$ cat config.mk
export PLATFORM = asap7
export DESIGN_NAME = vc_fifo_bank_flat
export DESIGN_NICKNAME = d
export VERILOG_FILES = /design/src/rtl/vc_fifo_bank_if.sv /design/src/rtl/vc_fifo_bank.sv /design/src/flat_wrapper.sv
export SDC_FILE = /design/constraint.sdc
export NUM_CORES = 1
export LEC_CHECK = 0
export BUFFER_PORTS_ARGS = -buffer_cell BUFx2_ASAP7_75t_R
export CORE_MARGIN = 0.5
export CORE_UTILIZATION = 45
export CORNER = WC
export DETAILED_ROUTE_END_ITERATION = 8
export HOLD_SLACK_MARGIN = 15.0
export PLACE_DENSITY = 0.7
export SLEW_MARGIN = 20
export SYNTH_ARGS = -nofsm -noshare
export SYNTH_HDL_FRONTEND = slang
export SYNTH_SLANG_ARGS = --single-unit
$ cat constraint.sdc
# times in ps, capacitances in fF
create_clock -name clk -period 1410 [get_ports clk]
set_clock_uncertainty 5 [all_clocks]
set_input_delay 282 -clock clk [delete_from_list [all_inputs] [get_ports clk]]
set_output_delay 282 -clock clk [all_outputs]
set_load 2 [all_outputs]
$ cat src/rtl/vc_fifo_bank_if.sv
// Handshake/status bundle between the source/arbiter and the vc_fifo_bank.
// The master drives push/pop requests. The slave (the bank) returns data and per-channel status.
interface vc_fifo_bank_if #(
  parameter int DATA_W = 5
);
  logic              push;
  logic [1:0]        push_id;
  logic [DATA_W-1:0] data_in;
  logic              pop;
  logic [1:0]        pop_id;
  logic [DATA_W-1:0] data_out;
  logic              valid;
  logic [3:0]        empty;
  logic [3:0]        full;
  logic [3:0]        almost_full;
  logic              overflow_err;
  logic              underflow_err;

  modport master (
    output push, push_id, data_in, pop, pop_id,
    input  data_out, valid, empty, full, almost_full, overflow_err, underflow_err
  );

  modport slave (
    input  push, push_id, data_in, pop, pop_id,
    output data_out, valid, empty, full, almost_full, overflow_err, underflow_err
  );
endinterface

$ cat src/rtl/vc_fifo_bank.sv
// Four independent virtual-channel FIFOs with a registered pop port and per-channel status flags.
// Define VC_FIFO_ERR_EN to build the registered overflow_err/underflow_err pulses; otherwise both are tied low.
module vc_fifo_bank #(
  parameter int DATA_W    = 5,
  parameter int DEPTH     = 4,
  parameter int AF_THRESH = 3
) (
  input  logic                 clk,
  input  logic                 reset,
  vc_fifo_bank_if.slave        bus
);
  localparam int NCH   = 4;
  localparam int PTR_W = $clog2(DEPTH);
  localparam int CNT_W = PTR_W + 1;

  logic [DATA_W-1:0] mem_q [NCH][DEPTH];
  logic [PTR_W-1:0]  wr_ptr_q [NCH];
  logic [PTR_W-1:0]  wr_ptr_d [NCH];
  logic [PTR_W-1:0]  rd_ptr_q [NCH];
  logic [PTR_W-1:0]  rd_ptr_d [NCH];
  logic [CNT_W-1:0]  cnt_q [NCH];
  logic [CNT_W-1:0]  cnt_d [NCH];
  logic [DATA_W-1:0] data_out_q, data_out_d;
  logic              valid_q, valid_d;
  logic [NCH-1:0]    empty_s, full_s, af_s;
  logic [NCH-1:0]    push_hit_s, pop_hit_s;
  logic              push_acc_s, pop_acc_s;

  // Status decode from the registered occupancy counters.
  always_comb begin
    for (int i = 0; i < NCH; i++) begin
      empty_s[i] = (cnt_q[i] == {CNT_W{1'b0}});
      full_s[i]  = (cnt_q[i] == CNT_W'(DEPTH));
      af_s[i]    = (cnt_q[i] >= CNT_W'(AF_THRESH));
    end
  end

  // A push into a full channel still succeeds when the same edge pops that channel.
  always_comb begin
    pop_acc_s  = bus.pop && !empty_s[bus.pop_id];
    push_acc_s = bus.push && (!full_s[bus.push_id] || (pop_acc_s && (bus.pop_id == bus.push_id)));
    for (int i = 0; i < NCH; i++) begin
      push_hit_s[i] = push_acc_s && (bus.push_id == 2'(i));
      pop_hit_s[i]  = pop_acc_s && (bus.pop_id == 2'(i));
    end
  end

  // Per-channel pointer and counter next state.
  always_comb begin
    for (int i = 0; i < NCH; i++) begin
      if (push_hit_s[i]) begin
        wr_ptr_d[i] = wr_ptr_q[i] + PTR_W'(1);
      end else begin
        wr_ptr_d[i] = wr_ptr_q[i];
      end
      if (pop_hit_s[i]) begin
        rd_ptr_d[i] = rd_ptr_q[i] + PTR_W'(1);
      end else begin
        rd_ptr_d[i] = rd_ptr_q[i];
      end
      case ({push_hit_s[i], pop_hit_s[i]})
        2'b10:   cnt_d[i] = cnt_q[i] + CNT_W'(1);
        2'b01:   cnt_d[i] = cnt_q[i] - CNT_W'(1);
        default: cnt_d[i] = cnt_q[i];
      endcase
    end
  end

  // Output register: data_out holds its last word when no pop is accepted.
  always_comb begin
    valid_d = pop_acc_s;
    if (pop_acc_s) begin
      data_out_d = mem_q[bus.pop_id][rd_ptr_q[bus.pop_id]];
    end else begin
      data_out_d = data_out_q;
    end
  end

  // Control state; async reset discards all contents immediately.
  always_ff @(posedge clk or negedge reset) begin
    if (!reset) begin
      for (int i = 0; i < NCH; i++) begin
        wr_ptr_q[i] <= {PTR_W{1'b0}};
        rd_ptr_q[i] <= {PTR_W{1'b0}};
        cnt_q[i]    <= {CNT_W{1'b0}};
      end
      data_out_q <= {DATA_W{1'b0}};
      valid_q    <= 1'b0;
    end else begin
      for (int i = 0; i < NCH; i++) begin
        wr_ptr_q[i] <= wr_ptr_d[i];
        rd_ptr_q[i] <= rd_ptr_d[i];
        cnt_q[i]    <= cnt_d[i];
      end
      data_out_q <= data_out_d;
      valid_q    <= valid_d;
    end
  end

  // Storage array is intentionally not reset.
  always_ff @(posedge clk) begin
    if (push_acc_s) begin
      mem_q[bus.push_id][wr_ptr_q[bus.push_id]] <= bus.data_in;
    end
  end

  assign bus.data_out    = data_out_q;
  assign bus.valid       = valid_q;
  assign bus.empty       = empty_s;
  assign bus.full        = full_s;
  assign bus.almost_full = af_s;

`ifdef VC_FIFO_ERR_EN
  logic overflow_err_q, overflow_err_d;
  logic underflow_err_q, underflow_err_d;

  // Rejected-request detection.
  always_comb begin
    overflow_err_d  = bus.push && !push_acc_s;
    underflow_err_d = bus.pop && !pop_acc_s;
  end

  // One-cycle registered error pulses.
  always_ff @(posedge clk or negedge reset) begin
    if (!reset) begin
      overflow_err_q  <= 1'b0;
      underflow_err_q <= 1'b0;
    end else begin
      overflow_err_q  <= overflow_err_d;
      underflow_err_q <= underflow_err_d;
    end
  end

  assign bus.overflow_err  = overflow_err_q;
  assign bus.underflow_err = underflow_err_q;
`else
  assign bus.overflow_err  = 1'b0;
  assign bus.underflow_err = 1'b0;
`endif

endmodule

$ cat src/flat_wrapper.sv
// flat-port wrapper written by rule: the top's interface ports become plain ports
module vc_fifo_bank_flat 
#(
  parameter int DATA_W    = 5,
  parameter int DEPTH     = 4,
  parameter int AF_THRESH = 3
)
  (clk, reset, bus_push, bus_push_id, bus_data_in, bus_pop, bus_pop_id, bus_data_out, bus_valid, bus_empty, bus_full, bus_almost_full, bus_overflow_err, bus_underflow_err);
  vc_fifo_bank_if #(.DATA_W(DATA_W)) bus_i ();
  input  logic clk;
  input  logic reset;
  input wire logic [$bits(bus_i.push)-1:0] bus_push;
  input wire logic [$bits(bus_i.push_id)-1:0] bus_push_id;
  input wire logic [$bits(bus_i.data_in)-1:0] bus_data_in;
  input wire logic [$bits(bus_i.pop)-1:0] bus_pop;
  input wire logic [$bits(bus_i.pop_id)-1:0] bus_pop_id;
  output wire logic [$bits(bus_i.data_out)-1:0] bus_data_out;
  output wire logic [$bits(bus_i.valid)-1:0] bus_valid;
  output wire logic [$bits(bus_i.empty)-1:0] bus_empty;
  output wire logic [$bits(bus_i.full)-1:0] bus_full;
  output wire logic [$bits(bus_i.almost_full)-1:0] bus_almost_full;
  output wire logic [$bits(bus_i.overflow_err)-1:0] bus_overflow_err;
  output wire logic [$bits(bus_i.underflow_err)-1:0] bus_underflow_err;
  assign bus_i.push = bus_push;
  assign bus_i.push_id = bus_push_id;
  assign bus_i.data_in = bus_data_in;
  assign bus_i.pop = bus_pop;
  assign bus_i.pop_id = bus_pop_id;
  assign bus_data_out = bus_i.data_out;
  assign bus_valid = bus_i.valid;
  assign bus_empty = bus_i.empty;
  assign bus_full = bus_i.full;
  assign bus_almost_full = bus_i.almost_full;
  assign bus_overflow_err = bus_i.overflow_err;
  assign bus_underflow_err = bus_i.underflow_err;
  vc_fifo_bank #(.DATA_W(DATA_W), .DEPTH(DEPTH), .AF_THRESH(AF_THRESH)) u_core (.clk(clk), .reset(reset), .bus(bus_i));
endmodule
Word-level counts from Yosys, hierarchy flattened
Memory sizes are Yosys's and may differ from the RTL's. Index checks and enable logic that the tools add are counted.

Register bits after elaboration: 34. RAM bits: 80. Bits of input ports: 13. Output and inout bits: 20. Word-level logic and storage cells: 111. Memories: 1.

Add/subtract/negate cells: 16. Order comparisons: 11. Equality and inequality tests: 19. Multiplexer cells: 21. Bitwise gates (word level): 4. Reduce and logical (&&, ||, !) cells: 25.

Memory list: u_core.mem_q (depth 4, bits a word 20, read ports 1, clocked after Yosys merged registers in 0, write ports 1, RTL line vc_fifo_bank.sv:16) `logic [DATA_W-1:0] mem_q [NCH][DEPTH];`.

Operator list (count): $pmux W3 S2 (4); $mux W20 (1); $add A2 B1 Y2 const B (8); $eq A2 B2 Y1 const B (8); $mux W5 (3); $add A3 B1 Y3 const B (4); $eq A2 B1 Y1 const B (6); $eq A3 B3 Y1 const B (4); $ge A3 B2 Y1 const B (4); $ge A3 B3 Y1 const B (4); $logic_and A1 B1 Y1 (12); $logic_not A3 Y1 (4); $not A2 Y3 (4); $sub A3 B1 Y3 const B (4); $bmux W5 S2 (1); $demux W5 S2 (1); $bmux W2 S2 (2); $mux W2 (4); $reduce_bool A2 Y1 (4); $lt A2 B3 Y1 const B (2); $bmux W1 S2 (2); $logic_not A2 Y1 (2); $lt A3 B1 Y1 const B (1); $mux W1 (3); other kinds (3) (4).

Depth between registers and ports, before layout
Gate-level depths: netlist (run 1).

Depth after elaboration: 11. Depth in mapped cells: 11.

Least setup slack after synthesis (run 1)
No wires, ideal clock.

Path kind: in2reg. Start: input port bus_push_id[0]. End: memory u_core.mem_q[1][0] (netlist bit). Setup time: 28.3 ps. Arrival time: 640.4 ps. Required time: 1376.7 ps. Slack: 736.3 ps. Cell stages on the path: 10. Path buffers: 4. Cell sequence: BUFx6f > XOR2x2 > OR3x1 > OR4x1 > BUFx6f > BUFx12f > AO211x2 > BUFx6f > NAND2x1 > OA21x2.

Word-level cells in the longest chain between the ends: 10.

RTL lines: start: declaration (RTL line flat_wrapper.sv:13) `input wire logic [$bits(bus_i.push_id)-1:0] bus_push_id;`; $not A2 Y3 (not written as such) (RTL line vc_fifo_bank.sv:103) `mem_q[bus.push_id][wr_ptr_q[bus.push_id]] <= bus.data_in;`; $bmux W2 S2 (RTL line vc_fifo_bank.sv:103); $mux W2 (not written as such) (2 in series) (RTL line vc_fifo_bank.sv:103); $not A2 Y3 (not written as such) (RTL line vc_fifo_bank.sv:103); $ge A3 B3 Y1 (not written as such) or $lt A3 B1 Y1 (tied branches) (RTL line vc_fifo_bank.sv:103); $logic_and A1 B1 Y1 (not written as such) (RTL line vc_fifo_bank.sv:103); $mux W5 (not written as such) (RTL line vc_fifo_bank.sv:103); $demux W5 S2 (RTL line vc_fifo_bank.sv:103); $mux W20 (not written as such) (RTL line vc_fifo_bank.sv:103); end: declaration (RTL line vc_fifo_bank.sv:16).

Parallel ways exist; a longest one is shown, timed or not. The select of a mux whose other input is x is not followed.

Final worst setup path (run 1)
Start: input port bus_pop_id[0]. End: register u_core.cnt_q[4] (netlist bit).

Word-level cells in the longest chain between the ends: 10.

RTL lines: start: declaration (RTL line flat_wrapper.sv:16) `input wire logic [$bits(bus_i.pop_id)-1:0] bus_pop_id;`; $bmux W1 S2 (RTL line vc_fifo_bank.sv:40) `pop_acc_s = bus.pop && !empty_s[bus.pop_id];`; $mux W1 (not written as such) (RTL line vc_fifo_bank.sv:40); $logic_not A1 Y1 (RTL line vc_fifo_bank.sv:40); $logic_and A1 B1 Y1 (RTL line vc_fifo_bank.sv:40); $logic_and A1 B1 Y1 (RTL line vc_fifo_bank.sv:41) `push_acc_s = bus.push && (!full_s[bus.push_id] || (pop_acc_s && (bus.pop_id == bus.push_id)));`; $logic_or A1 B1 Y1 (RTL line vc_fifo_bank.sv:41); $logic_and A1 B1 Y1 (RTL line vc_fifo_bank.sv:41); $logic_and A1 B1 Y1 (RTL line vc_fifo_bank.sv:43) `push_hit_s[i] = push_acc_s && (bus.push_id == 2'(i));`; $eq A2 B1 Y1 or $eq A2 B2 Y1 (tied branches) (RTL line vc_fifo_bank.sv:61) `case ({push_hit_s[i], pop_hit_s[i]})`; $pmux W3 S2 or $reduce_bool A2 Y1 (tied branches); end signal: indexed assignment (RTL line vc_fifo_bank.sv:85) `cnt_q[i] <= {CNT_W{1'b0}};`; end signal: indexed assignment (RTL line vc_fifo_bank.sv:93) `cnt_q[i] <= cnt_d[i];`; end: declaration (RTL line vc_fifo_bank.sv:21) `logic [CNT_W-1:0] cnt_q [NCH];`.

Parallel ways exist; a longest one is shown, timed or not. The select of a mux whose other input is x is not followed. A chain may end at the register's enable or synchronous reset.

==> flow_summary.html, run 1 <==
<table>
<tr><th>Metric</th><th>Value</th></tr>
<tr><th colspan="2">STA</th></tr>
<tr><td>Fin worst setup slack</td><td>595 ps</td></tr>
<tr><td>Unrepaired setup endpoints after global routing</td><td>false</td></tr>
<tr><td>Final Max Tran Viols</td><td>0</td></tr>
<tr><td>Number of endpoints failing setup at the final stage</td><td>0</td></tr>
<tr><td>Highest attainable clock frequency</td><td>1230 MHz</td></tr>
<tr><td>Hold Slack</td><td>88.2 ps</td></tr>
<tr><td>Final hold viol count</td><td>0</td></tr>
<tr><td>Worst relative slew slack</td><td>between 30% and 40%</td></tr>
<tr><td>Setup TNS Final</td><td>0 ps</td></tr>
<tr><td>Final period demand of the worst path</td><td>815 ps</td></tr>
<tr><td>Fraction of the cycle the final worst path needs</td><td>57.8%</td></tr>
<tr><td>Transition time at the pin with the least slew margin</td><td>219 ps</td></tr>
<tr><th colspan="2">Final layout</th></tr>
<tr><td>Share of layout cells above drive strength 1</td><td>38.5%</td></tr>
<tr><td>Total of fill cells in the finished design</td><td>960</td></tr>
<tr><td>Cell Count, Final, Fillers Out</td><td>815</td></tr>
<tr><td>Layout overhead on the synthesized area</td><td>7.82%</td></tr>
<tr><td>Final net count</td><td>between 700 and 800</td></tr>
<tr><td># diodes</td><td>0</td></tr>
<tr><td>Final cell area excluding filler cells</td><td>99.9 um2</td></tr>
<tr><th colspan="2">CTS</th></tr>
<tr><td>Max Root-Sink Buffers</td><td>2</td></tr>
<tr><td># hold bufs at CTS</td><td>0</td></tr>
<tr><td>Clock tree root buffer cell</td><td>BUFx4_ASAP7_75t_R</td></tr>
<tr><td>Resized cells post-CTS</td><td>0</td></tr>
<tr><td>Count of buffers added by post-CTS timing repair for setup</td><td>0</td></tr>
<tr><td>Clock insertion delay at the later pin of the skew report</td><td>between 100 and 150 ps</td></tr>
<tr><td>TritonCTS clock tree</td><td>done</td></tr>
<tr><td>CTS H-tree lvls</td><td>4</td></tr>
<tr><td>TritonCTS Sinks</td><td>114</td></tr>
<tr><td>CTS Buf Count</td><td>17</td></tr>
<tr><td>Clock transition at the registers of the reported paths</td><td>21 ps</td></tr>
<tr><th colspan="2">Synthesis</th></tr>
<tr><td>Average footprint of a synthesized cell</td><td>0.140 um2</td></tr>
<tr><td>Synth warnings</td><td>1</td></tr>
<tr><td>Synth unique cells</td><td>36</td></tr>
<tr><td>Number of synthesized register bits</td><td>114</td></tr>
<tr><td>Cells after Synth</td><td>661</td></tr>
<tr><td>Top FF cell, synth</td><td>DFFHQNx1_ASAP7_75t_R</td></tr>
<tr><td>Sequential element share of the synthesized area</td><td>39.1%</td></tr>
<tr><td>Fraction of synthesis flops using an asynchronous set or reset pin</td><td>29.8%</td></tr>
<tr><td>Cell Area, Synth</td><td>92.6 um2</td></tr>
<tr><th colspan="2">Floorplanning</th></tr>
<tr><td>Effective utilization at floorplan</td><td>46.3%</td></tr>
<tr><td>Area of the core region</td><td>200 um2</td></tr>
<tr><td>Floorplan die height</td><td>15.3 um</td></tr>
<tr><td>Number of top-level pins</td><td>33</td></tr>
<tr><td>Horiz. Die Dim</td><td>15.3 um</td></tr>
<tr><td>Area enclosed by the die boundary</td><td>236 um2</td></tr>
<tr><td>Standard-cell rows</td><td>52</td></tr>
<tr><th colspan="2">Global routing</th></tr>
<tr><td>GRT Util Overall</td><td>9.29%</td></tr>
<tr><td>Pin count of the biggest net entering global routing</td><td>48</td></tr>
<tr><td>Wire length of the first global-routing pass</td><td>2700 um</td></tr>
<tr><td>Via count of the first global-routing pass</td><td>5370</td></tr>
<tr><td>Leftover overflow at the end of global routing</td><td>0</td></tr>
<tr><th colspan="2">Power and ir drop</th></tr>
<tr><td>Largest vdd supply drop</td><td>1070 uV</td></tr>
<tr><td>Power Dens Cells</td><td>between 4000 and 5000 nW/um2</td></tr>
<tr><td>Leakage Power</td><td>1010 nW</td></tr>
<tr><th colspan="2">Place</th></tr>
<tr><td>Post-Place Cell Area</td><td>93.6 um2</td></tr>
<tr><td>Detailed-placement wirelength estimate</td><td>1180 um</td></tr>
<tr><td>Final weighted congestion in routability-driven placement</td><td>0.550</td></tr>
<tr><td>Number of port buffers</td><td>30</td></tr>
<tr><td>Cell count after placement</td><td>778</td></tr>
<tr><td>Worst setup timing slack at the placement stage</td><td>around 490 ps</td></tr>
<tr><th colspan="2">Detailed routing</th></tr>
<tr><td>Per-cell routed wire length</td><td>roughly 2.1 um</td></tr>
<tr><td>Remaining DRCs</td><td>0</td></tr>
<tr><td>Final wirelength</td><td>1710 um</td></tr>
<tr><td>Via total after detailed routing</td><td>approximately 5900</td></tr>
<tr><td>Routed M4 length</td><td>121 um</td></tr>
<tr><td>Remaining antenna violation count after routing</td><td>0</td></tr>
<tr><td>M3 wirelength from detailed routing</td><td>between 800 and 900 um</td></tr>
<tr><td>Via-per-instance ratio</td><td>7.20</td></tr>
<tr><td>Top routing layer used</td><td>M5</td></tr>
<tr><td>Initial DRC Count</td><td>163</td></tr>
<tr><td>Number of iterations in the first detailed-routing pass</td><td>3</td></tr>
<tr><td>M2 wire length</td><td>just under 700 um</td></tr>
<tr><th colspan="2">Critical path</th></tr>
<tr><td>Crit Path Max Fanout</td><td>47</td></tr>
<tr><td>Maximum single-stage delay on the critical path</td><td>142 ps</td></tr>
<tr><td>Critical path cell sequence</td><td>BUFx3 -&gt; INVx1 -&gt; AND3x1 -&gt; OR4x1 -&gt; BUFx2 -&gt; AO21x1 -&gt; AO22x1 -&gt; XNOR2x2</td></tr>
<tr><td>Library cell contributing the largest single delay on the critical path</td><td>INVx1_ASAP7_75t_R</td></tr>
<tr><td>Startpoint type of the worst setup path</td><td>primary input</td></tr>
<tr><td>Kind of critical path</td><td>primary input to register</td></tr>
<tr><td>Worst EP required</td><td>1486 ps</td></tr>
<tr><td>Register-to-Register Path Depth</td><td>8</td></tr>
<tr><td>Data arrival time of the critical path</td><td>around 890 ps</td></tr>
<tr><td>Nature of the critical path endpoint</td><td>register</td></tr>
<tr><th colspan="2">Outcome</th></tr>
<tr><td>Result of the run</td><td>complete, no violations</td></tr>
<tr><th colspan="2">Hold path</th></tr>
<tr><td>Hold/Removal Path Class</td><td>register to register</td></tr>
<tr><td>Number of cells on the worst hold path</td><td>1</td></tr>
<tr><th colspan="2">Job</th></tr>
<tr><td>Number of maximum-capacitance violations</td><td>0</td></tr>
</table>
cell type report:
class,instances,area (um2),share of cell area [%]
Multi-Input combinational cell,429,47.6,47.7
Tie cell,36,1.57,1.58
Inverter,62,2.73,2.73
Timing Repair Buffer,39,3.38,3.39
Clock inverter,1,0.0729,0.0730
Clock buffer,30,5.28,5.28
Sequential cell,114,36.2,36.3
Tap cell,104,3.03,3.04
report_power, final:
part	switching, mW	internal (mW)
Clock	0.0294	0.0587
Sequential	0.0348	0.142
Combinational	0.0555	0.0851
through the flow:
stage / util (%) / power (mW)
finish: 49.9 / 0.406
floorplan: - / 0.302
global route: 49.9 / 0.419
detailed placement: 46.8 / 0.318
global placement: 46.8 / 0.317
CTS: 49.4 / 0.406
routing by layer:
metal | GRT usage, % | vias up
M2 | 21.6 | 3295
M5 | 2.16 | 0
M1 | - | 2276
M4 | 2.71 | 33
M3 | 18.8 | 263
M7 | 0 | -
M6 | 0 | 0
placed cells by master (no fill, tap or decap), types with 19 or more instances in the layout:
| master | instances |
|---|---|
| DFFASRHQNx1_ASAP7_75t_R | 34 |
| OA211x2_ASAP7_75t_R | 43 |
| DFFHQNx1_ASAP7_75t_R | 80 |
| OA21x2_ASAP7_75t_R | 85 |
| INVx1_ASAP7_75t_R | 61 |
| TIEHIx1_ASAP7_75t_R | 34 |
| NAND2x1_ASAP7_75t_R | 116 |
| XNOR2x2_ASAP7_75t_R | 19 |
| BUFx10_ASAP7_75t_R | 24 |
| BUFx2_ASAP7_75t_R | 35 |
| AO211x2_ASAP7_75t_R | 19 |
| AO21x1_ASAP7_75t_R | 23 |
Yosys cell counts (15+ instances only):
cell type                count  area share (%)
OA211x2_ASAP7_75t_R         43             5.4
AO21x1_ASAP7_75t_R          23             2.2
DFFHQNx1_ASAP7_75t_R        80              25
AND2x2_ASAP7_75t_R          15             1.4
OA21x2_ASAP7_75t_R          85             9.4
BUFx2_ASAP7_75t_R           24             1.9
DFFASRHQNx1_ASAP7_75t_R     34              14
XNOR2x2_ASAP7_75t_R         19             3.3
AO211x2_ASAP7_75t_R         19             4.8
BUFx6f_ASAP7_75t_R          21             3.3
INVx1_ASAP7_75t_R           61             2.9
OAI21x1_ASAP7_75t_R         15             1.9
NAND2x1_ASAP7_75t_R        116              11
kinds of logic (layout without fill, tap and decap cells):
kind of cell / Yosys count / count (layout) / synth area share, %
AOI/OAI and AO/OA: 205 / 205 / 27.0
xor gates and xnor gates: 30 / 30 / 5.27
and+or+nand+nor: 194 / 194 / 19.1
buffers and inverters: 116 / 132 / 9.43
DFF: 114 / 114 / 39.1
other: 2 / 36 / 0.0944
state kept, by name, summed over array words and instances (netlist names):
register,count
u_core.bus.data_out,5
u_core.bus.valid,1
u_core.cnt_q,12
u_core.mem_q,80
u_core.rd_ptr_q,8
u_core.wr_ptr_q,8
critical path: cells and delay by family:
family	cells	cell delay, ps
buffers and inverters	3	311
AO/OA/AOI/OAI	2	126
AND/OR/NAND/NOR	2	112
XOR/XNOR	1	44
worst paths after layout:
check / end / startpoint / slack [ps]
max: u_core.cnt_q[4]$_DFFE_PN0P_ / bus_pop_id[0] / 595
min: u_core.cnt_q[11]$_DFFE_PN0P_ / u_core.cnt_q[11]$_DFFE_PN0P_ / 88
max reg2reg: u_core.cnt_q[4]$_DFFE_PN0P_ / u_core.cnt_q[6]$_DFFE_PN0P_ / 815
min reg2reg: u_core.cnt_q[11]$_DFFE_PN0P_ / u_core.cnt_q[11]$_DFFE_PN0P_ / 88
max in group asynchronous: u_core.bus.data_out[0]$_DFFE_PN0P_ / reset / 1103
min in group asynchronous: u_core.cnt_q[11]$_DFFE_PN0P_ / reset / 158
Note: power is estimated with default switching activity, not from simulation.
==> run 2: changes to the inputs <==
ABC_AREA = 1   (was not set)
clock period = 770 ps   (was 1410 ps; I/O delays follow)
==> flow_summary.html, run 2 <==
<table>
<tr><th>Metric</th><th>Value</th></tr>
<tr><th colspan="2">Outcome</th></tr>
<tr><td>Result of the run</td><td>complete, no violations</td></tr>
<tr><th colspan="2">Place</th></tr>
<tr><td>Final weighted congestion in routability-driven placement</td><td>between 0.5 and 0.6</td></tr>
<tr><td>Detailed-placement wirelength estimate</td><td>1300 um</td></tr>
<tr><td>Number of port buffers</td><td>30</td></tr>
<tr><td>Cell count after placement</td><td>853</td></tr>
<tr><th colspan="2">Detailed routing</th></tr>
<tr><td>Per-cell routed wire length</td><td>1.99 um</td></tr>
<tr><td>Via-per-instance ratio</td><td>a little under 7</td></tr>
<tr><td>Remaining antenna violation count after routing</td><td>0</td></tr>
<tr><td>Via total after detailed routing</td><td>6064</td></tr>
<tr><td>Final wirelength</td><td>1770 um</td></tr>
<tr><td>Number of iterations in the first detailed-routing pass</td><td>4</td></tr>
<tr><td>Initial DRC Count</td><td>113</td></tr>
<tr><td>Remaining DRCs</td><td>0</td></tr>
<tr><th colspan="2">Final layout</th></tr>
<tr><td>Leading cell type in the layout, fill and taps excluded</td><td>OAI21x1_ASAP7_75t_R</td></tr>
<tr><td>Share of layout cells above drive strength 1</td><td>22.5%</td></tr>
<tr><td>Final net count</td><td>781</td></tr>
<tr><td>Cell Count, Final, Fillers Out</td><td>887</td></tr>
<tr><td>Layout overhead on the synthesized area</td><td>11.5%</td></tr>
<tr><td>Total of fill cells in the finished design</td><td>985</td></tr>
<tr><td>Most frequent cells in the layout</td><td>OAI21x1_ASAP7_75t_R (140), INVx1_ASAP7_75t_R (127), DFFHQNx1_ASAP7_75t_R (80)</td></tr>
<tr><td># diodes</td><td>0</td></tr>
<tr><td>Number of flip-flops in the largest register</td><td>80</td></tr>
<tr><th colspan="2">Critical path</th></tr>
<tr><td>Crit path top cell by count</td><td>NOR2x1_ASAP7_75t_R</td></tr>
<tr><td>Startpoint type of the worst setup path</td><td>register</td></tr>
<tr><td>Top Family by Delay on Critical Path</td><td>simple AND/OR/NAND/NOR gates</td></tr>
<tr><td>Library cell contributing the largest single delay on the critical path</td><td>DFFASRHQNx1_ASAP7_75t_R</td></tr>
<tr><td>Data arrival time of the critical path</td><td>719 ps</td></tr>
<tr><td>Worst EP required</td><td>867 ps</td></tr>
<tr><td>Critical path origin</td><td>u_core.cnt_q[2]$_DFFE_PN0P_</td></tr>
<tr><td>Critical path cell sequence</td><td>NAND3x1 -&gt; NOR2x1 -&gt; NOR2x2 -&gt; NAND3x2 -&gt; AOI21x1 -&gt; BUFx2 -&gt; AND2x2 -&gt; NAND2x2 -&gt; NOR2x1 -&gt; AO21x1</td></tr>
<tr><td>Kind of critical path</td><td>register to register</td></tr>
<tr><td>Nature of the critical path endpoint</td><td>register</td></tr>
<tr><td>Buffers and inverters on the worst path</td><td>1</td></tr>
<tr><td>Worst reg2reg path startpoint</td><td>u_core.cnt_q[2]$_DFFE_PN0P_</td></tr>
<tr><td>Crit Path Max Fanout</td><td>10</td></tr>
<tr><td>Maximum single-stage delay on the critical path</td><td>127 ps</td></tr>
<tr><th colspan="2">STA</th></tr>
<tr><td>Unrepaired setup endpoints after global routing</td><td>false</td></tr>
<tr><td>Transition time at the pin with the least slew margin</td><td>240 ps</td></tr>
<tr><td>Worst relative slew slack</td><td>25.1%</td></tr>
<tr><td>Fraction of the cycle the final worst path needs</td><td>80.7%</td></tr>
<tr><td>Highest attainable clock frequency</td><td>between 1500 and 2000 MHz</td></tr>
<tr><td>Final Max Tran Viols</td><td>0</td></tr>
<tr><td>Number of endpoints failing setup at the final stage</td><td>0</td></tr>
<tr><td>Final hold viol count</td><td>0</td></tr>
<tr><td>Setup TNS Final</td><td>0 ps</td></tr>
<tr><td>Final period demand of the worst path</td><td>622 ps</td></tr>
<tr><th colspan="2">Floorplanning</th></tr>
<tr><td>Effective utilization at floorplan</td><td>45.7%</td></tr>
<tr><td>Standard-cell rows</td><td>53</td></tr>
<tr><td>Horiz. Die Dim</td><td>15.4 um</td></tr>
<tr><td>Area enclosed by the die boundary</td><td>239 um2</td></tr>
<tr><td>Number of top-level pins</td><td>33</td></tr>
<tr><td>Floorplan die height</td><td>15.4 um</td></tr>
<tr><td>Area of the core region</td><td>206 um2</td></tr>
<tr><th colspan="2">Synthesis</th></tr>
<tr><td>Top cells by area in the synthesized netlist</td><td>DFFHQNx1_ASAP7_75t_R (25%), OAI21x1_ASAP7_75t_R (17%), DFFASRHQNx1_ASAP7_75t_R (14%), INVx1_ASAP7_75t_R (5.9%), AO22x1_ASAP7_75t_R (4.7%)</td></tr>
<tr><td>Sequential element share of the synthesized area</td><td>38.6%</td></tr>
<tr><td>Number of synthesized register bits</td><td>114</td></tr>
<tr><td>Synth warnings</td><td>1</td></tr>
<tr><td>Average footprint of a synthesized cell</td><td>around 0.13 um2</td></tr>
<tr><td>Top FF cell, synth</td><td>DFFHQNx1_ASAP7_75t_R</td></tr>
<tr><td>Fraction of synthesis flops using an asynchronous set or reset pin</td><td>29.8%</td></tr>
<tr><td>Synth top area share</td><td>roughly 25%</td></tr>
<tr><td>Top post-synthesis cells by count</td><td>OAI21x1_ASAP7_75t_R (140), INVx1_ASAP7_75t_R (127), DFFHQNx1_ASAP7_75t_R (80)</td></tr>
<tr><td>Library cell with the highest instance count after synthesis</td><td>OAI21x1_ASAP7_75t_R</td></tr>
<tr><td>Cell Area, Synth</td><td>93.9 um2</td></tr>
<tr><td>Cells after Synth</td><td>704</td></tr>
<tr><td>Cell accounting for the most synthesized area</td><td>DFFHQNx1_ASAP7_75t_R</td></tr>
<tr><td>Synth unique cells</td><td>38</td></tr>
<tr><th colspan="2">CTS</th></tr>
<tr><td>Resized cells post-CTS</td><td>0</td></tr>
<tr><td>TritonCTS Sinks</td><td>114</td></tr>
<tr><td>Clock insertion delay at the later pin of the skew report</td><td>between 100 and 150 ps</td></tr>
<tr><td>CTS H-tree lvls</td><td>4</td></tr>
<tr><td>CTS Buf Count</td><td>17</td></tr>
<tr><td>Max Root-Sink Buffers</td><td>2</td></tr>
<tr><td># hold bufs at CTS</td><td>0</td></tr>
<tr><td>Clock transition at the registers of the reported paths</td><td>22 ps</td></tr>
<tr><td>Clock tree root buffer cell</td><td>BUFx4_ASAP7_75t_R</td></tr>
<tr><td>TritonCTS clock tree</td><td>done</td></tr>
<tr><td>Count of buffers added by post-CTS timing repair for setup</td><td>0</td></tr>
<tr><th colspan="2">Power and ir drop</th></tr>
<tr><td>Largest vdd supply drop</td><td>slightly below 2000 uV</td></tr>
<tr><td>Leakage Power</td><td>1050 nW</td></tr>
<tr><td>Power Dens Cells</td><td>7160 nW/um2</td></tr>
<tr><th colspan="2">Global routing</th></tr>
<tr><td>Via count of the first global-routing pass</td><td>5715</td></tr>
<tr><td>GRT Util Overall</td><td>approximately a tenth</td></tr>
<tr><td>Pin count of the biggest net entering global routing</td><td>35</td></tr>
<tr><td>Wire length of the first global-routing pass</td><td>2850 um</td></tr>
<tr><td>Leftover overflow at the end of global routing</td><td>0</td></tr>
<tr><th colspan="2">Job</th></tr>
<tr><td>Number of maximum-capacitance violations</td><td>0</td></tr>
<tr><th colspan="2">Hold path</th></tr>
<tr><td>Hold/Removal Path Class</td><td>primary input to asynchronous set/reset pin</td></tr>
</table>
## run 2: final cells by class
type	instances	area, um2	share of cell area, %
clock buffers	21	4.65	4.44
clock inverters	11	1.08	1.03
inverters	137	6.17	5.89
multi-input cells	411	47.9	45.8
flip-flops and latches	114	36.2	34.6
well taps	106	3.09	2.95
tie cells	36	1.57	1.50
repair buffers	51	4.01	3.83
## run 2: path summary, 6_finish.rpt
kind | cells past startpoint | endpoint | slack (ps)
worst max-delay path | 10 | u_core.mem_q[3][1]$_DFFE_PP_ | 148
worst min-delay path | 1 | u_core.bus.valid$_DFF_PN0_ | 22
worst max register to register | 10 | u_core.mem_q[3][1]$_DFFE_PP_ | 148
worst min register to register | 3 | u_core.mem_q[1][8]$_DFFE_PP_ | 84
max in group asynchronous | 3 | u_core.rd_ptr_q[6]$_DFFE_PN0P_ | 607
min in group clk | 3 | u_core.mem_q[1][8]$_DFFE_PP_ | 84
## run 2: per-stage QoR
step / power (mW) / util (%) / cell area, um2 / hold slack, ps / setup slack, ps
finish: 0.750 / 51.0 / 105 / 22.0 / 148
global route: 0.776 / 51.0 / 105 / 15.5 / 129
CTS: 0.752 / 50.8 / 104 / 77.0 / 148
detailed placement: 0.581 / 48.0 / 98.6 / 84.1 / 74.5
global placement: 0.575 / 48.0 / 98.6 / 83.1 / 82.9
floorplan: 0.546 / - / 95.4 / 81.7 / 190
## run 2: cell families (layout without fill, tap and decap cells)
family,after synthesis,count (layout),share of synthesized area (%)
XOR/XNOR,26,26,4.47
AO/OA/AOI/OAI,238,238,30.2
AND/OR/NAND/NOR,147,147,16.4
other,2,36,0.0931
buffers and inverters,177,220,10.3
flip-flops,114,114,38.6
## run 2: layer usage
| layer | vias to the layer above | GRT usage [%] | wire length (um) |
|---|---|---|---|
| M1 | 2361 | - | - |
| M2 | 3368 | 21.8 | 693 |
| M3 | 297 | 19.4 | 915 |
| M4 | 38 | 2.10 | 125 |
| M5 | 0 | 2.20 | 31 |
| M6 | 0 | 0 | 0 |
| M7 | - | 0 | 0 |
## run 2: where the power goes
part,switching [mW],total (mW),internal (mW)
clock,0.0648,0.172,0.107
sequential,0.0359,0.291,0.255
combinational,0.166,0.287,0.120
total,0.266,0.750,0.482
==> run 3: changes to the inputs <==
clock period = 650 ps   (was 770 ps; I/O delays follow)
==> flow_summary.html, run 3 (synthesis results as in run 2) <==
<table>
<tr><th>Metric</th><th>Value</th></tr>
<tr><th colspan="2">CTS</th></tr>
<tr><td>Clock tree root buffer cell</td><td>BUFx4_ASAP7_75t_R</td></tr>
<tr><td>CTS Buf Count</td><td>17</td></tr>
<tr><td>TritonCTS clock tree</td><td>done</td></tr>
<tr><td>CTS H-tree lvls</td><td>4</td></tr>
<tr><td>Max Root-Sink Buffers</td><td>2</td></tr>
<tr><td>Clock insertion delay at the later pin of the skew report</td><td>124 ps</td></tr>
<tr><td>Clock transition at the registers of the reported paths</td><td>24 ps</td></tr>
<tr><td>TritonCTS Sinks</td><td>between 100 and 150</td></tr>
<tr><td>Count of buffers added by post-CTS timing repair for setup</td><td>0</td></tr>
<tr><th colspan="2">Final layout</th></tr>
<tr><td># diodes</td><td>0</td></tr>
<tr><td>Share of layout cells above drive strength 1</td><td>approximately a quarter</td></tr>
<tr><td>Leading cell type in the layout, fill and taps excluded</td><td>OAI21x1_ASAP7_75t_R</td></tr>
<tr><td>Most frequent cells in the layout</td><td>OAI21x1_ASAP7_75t_R (140), INVx1_ASAP7_75t_R (127), DFFHQNx1_ASAP7_75t_R (80)</td></tr>
<tr><td>Final net count</td><td>approximately 790</td></tr>
<tr><td>Layout overhead on the synthesized area</td><td>13.6%</td></tr>
<tr><td>Number of flip-flops in the largest register</td><td>80</td></tr>
<tr><td>Cell Count, Final, Fillers Out</td><td>897</td></tr>
<tr><th colspan="2">Power and ir drop</th></tr>
<tr><td>Leakage Power</td><td>1090 nW</td></tr>
<tr><td>Largest vdd supply drop</td><td>2530 uV</td></tr>
<tr><td>Power Dens Cells</td><td>8610 nW/um2</td></tr>
<tr><th colspan="2">Global routing</th></tr>
<tr><td>Wire length of the first global-routing pass</td><td>2950 um</td></tr>
<tr><td>Pin count of the biggest net entering global routing</td><td>35</td></tr>
<tr><td>Via count of the first global-routing pass</td><td>5824</td></tr>
<tr><td>Leftover overflow at the end of global routing</td><td>0</td></tr>
<tr><td>GRT Util Overall</td><td>around a tenth</td></tr>
<tr><th colspan="2">STA</th></tr>
<tr><td>Fraction of the cycle the final worst path needs</td><td>between 90% and 100%</td></tr>
<tr><td>Worst relative slew slack</td><td>47.8%</td></tr>
<tr><td>Number of endpoints failing setup at the final stage</td><td>0</td></tr>
<tr><td>Final Max Tran Viols</td><td>0</td></tr>
<tr><td>Final hold viol count</td><td>0</td></tr>
<tr><td>Unrepaired setup endpoints after global routing</td><td>false</td></tr>
<tr><td>Final period demand of the worst path</td><td>585 ps</td></tr>
<tr><td>Highest attainable clock frequency</td><td>1710 MHz</td></tr>
<tr><td>Transition time at the pin with the least slew margin</td><td>167 ps</td></tr>
<tr><td>Setup TNS Final</td><td>0 ps</td></tr>
<tr><th colspan="2">Critical path</th></tr>
<tr><td>Buffers and inverters on the worst path</td><td>2</td></tr>
<tr><td>Nature of the critical path endpoint</td><td>register</td></tr>
<tr><td>Cell depth of the worst setup path</td><td>8</td></tr>
<tr><td>Worst reg2reg path startpoint</td><td>u_core.cnt_q[5]$_DFFE_PN0P_</td></tr>
<tr><td>Register-to-Register Path Depth</td><td>8</td></tr>
<tr><td>Worst EP required</td><td>approximately 740 ps</td></tr>
<tr><td>Critical path origin</td><td>u_core.cnt_q[5]$_DFFE_PN0P_</td></tr>
<tr><td>Data arrival time of the critical path</td><td>approximately 670 ps</td></tr>
<tr><td>Crit Path Max Fanout</td><td>12</td></tr>
<tr><td>Library cell contributing the largest single delay on the critical path</td><td>DFFASRHQNx1_ASAP7_75t_R</td></tr>
<tr><td>Startpoint type of the worst setup path</td><td>register</td></tr>
<tr><td>Maximum single-stage delay on the critical path</td><td>123 ps</td></tr>
<tr><td>Kind of critical path</td><td>register to register</td></tr>
<tr><td>Critical path cell sequence</td><td>NAND3x1 -&gt; NOR2x1 -&gt; NOR2x2 -&gt; AND2x2 -&gt; BUFx2 -&gt; INVx1 -&gt; OR3x1 -&gt; XOR2x2</td></tr>
<tr><td>Top Family by Delay on Critical Path</td><td>simple AND/OR/NAND/NOR gates</td></tr>
<tr><th colspan="2">Detailed routing</th></tr>
<tr><td>Final wirelength</td><td>1810 um</td></tr>
<tr><td>Remaining antenna violation count after routing</td><td>0</td></tr>
<tr><td>Initial DRC Count</td><td>94</td></tr>
<tr><td>Remaining DRCs</td><td>0</td></tr>
<tr><td>Number of iterations in the first detailed-routing pass</td><td>4</td></tr>
<tr><td>Via total after detailed routing</td><td>just over 6000</td></tr>
<tr><td>Via-per-instance ratio</td><td>6.84</td></tr>
<tr><td>Per-cell routed wire length</td><td>2.01 um</td></tr>
<tr><th colspan="2">Place</th></tr>
<tr><td>Cell count after placement</td><td>between 800 and 900</td></tr>
<tr><td>Detailed-placement wirelength estimate</td><td>~1300 um</td></tr>
<tr><td>Number of port buffers</td><td>30</td></tr>
<tr><td>Final weighted congestion in routability-driven placement</td><td>about 0.57</td></tr>
<tr><th colspan="2">Floorplanning</th></tr>
<tr><td>Effective utilization at floorplan</td><td>45.7%</td></tr>
<tr><td>Floorplan die height</td><td>15.4 um</td></tr>
<tr><td>Standard-cell rows</td><td>53</td></tr>
<tr><td>Horiz. Die Dim</td><td>approximately 15 um</td></tr>
<tr><td>Number of top-level pins</td><td>33</td></tr>
<tr><td>Area of the core region</td><td>206 um2</td></tr>
<tr><td>Area enclosed by the die boundary</td><td>around 240 um2</td></tr>
<tr><th colspan="2">Job</th></tr>
<tr><td>Number of maximum-capacitance violations</td><td>0</td></tr>
<tr><th colspan="2">Outcome</th></tr>
<tr><td>Result of the run</td><td>complete, no violations</td></tr>
<tr><th colspan="2">Hold path</th></tr>
<tr><td>Hold/Removal Path Class</td><td>primary input to asynchronous set/reset pin</td></tr>
</table>
run 3: cell count changes in the layout (fill, tap and decap cells not counted), sizes merged:
cell     before  now
BUF          72   85
CKINVDC       0    2
INV         148  143
run 3: layout make-up:
type                    instances  area (um2)
flip-flops and latches        114        36.2
multi-input cells             411        47.9
clock buffers                  24        5.73
tie cells                      36        1.57
clock inverters                 8        1.22
fillers                       988        98.8
inverters                     137        6.17
well taps                     106        3.09
repair buffers                 61        4.77
run 3: per-stage QoR:
step	instance area, um2	utilization, %	worst slack, ps	hold slack, ps	total power, mW
floorplan	95.4	-	93.9	81.7	0.647
global placement	99.3	48.3	33.1	83.0	0.682
detailed placement	99.3	48.3	34.6	84.0	0.690
CTS	106	51.7	66.3	54.8	0.921
global route	107	51.9	44.3	16.2	0.951
finish	107	51.9	64.9	22.6	0.919
run 3: power by group:
group	switching [mW]	internal [mW]	leakage [nW]	total (mW)
combinational	0.197	0.144	632	0.341
sequential	0.0430	0.302	319	0.345
clock	0.0782	0.154	136	0.232
run 3: what timing repair did:
| item | in CTS | in global routing |
|---|---|---|
| resized for setup | 0 | 0 |
| endpoints found under the hold margin | 0 | 8 |
| hold buffers | 0 | 1 |
| setup endpoints to repair | 0 | 0 |
run 3: metal layers:
metal,up-vias,routed length [um],GRT usage (%)
M1,2382,-,-
M2,3424,706,22.4
M3,290,940,20.1
M4,39,131,2.53
M5,0,27,1.66
M6,0,0,0
M7,-,0,0
run 3: worst paths after layout:
check                                                 end  slack [ps]
min                           u_core.cnt_q[0]$_DFFE_PN0P_          23
min in group clk             u_core.mem_q[0][3]$_DFFE_PP_          76
max reg2reg                u_core.rd_ptr_q[5]$_DFFE_PN0P_          65
max in group asynchronous  u_core.wr_ptr_q[7]$_DFFE_PN0P_         482
max                        u_core.rd_ptr_q[5]$_DFFE_PN0P_          65
min reg2reg                 u_core.mem_q[2][15]$_DFFE_PP_          84
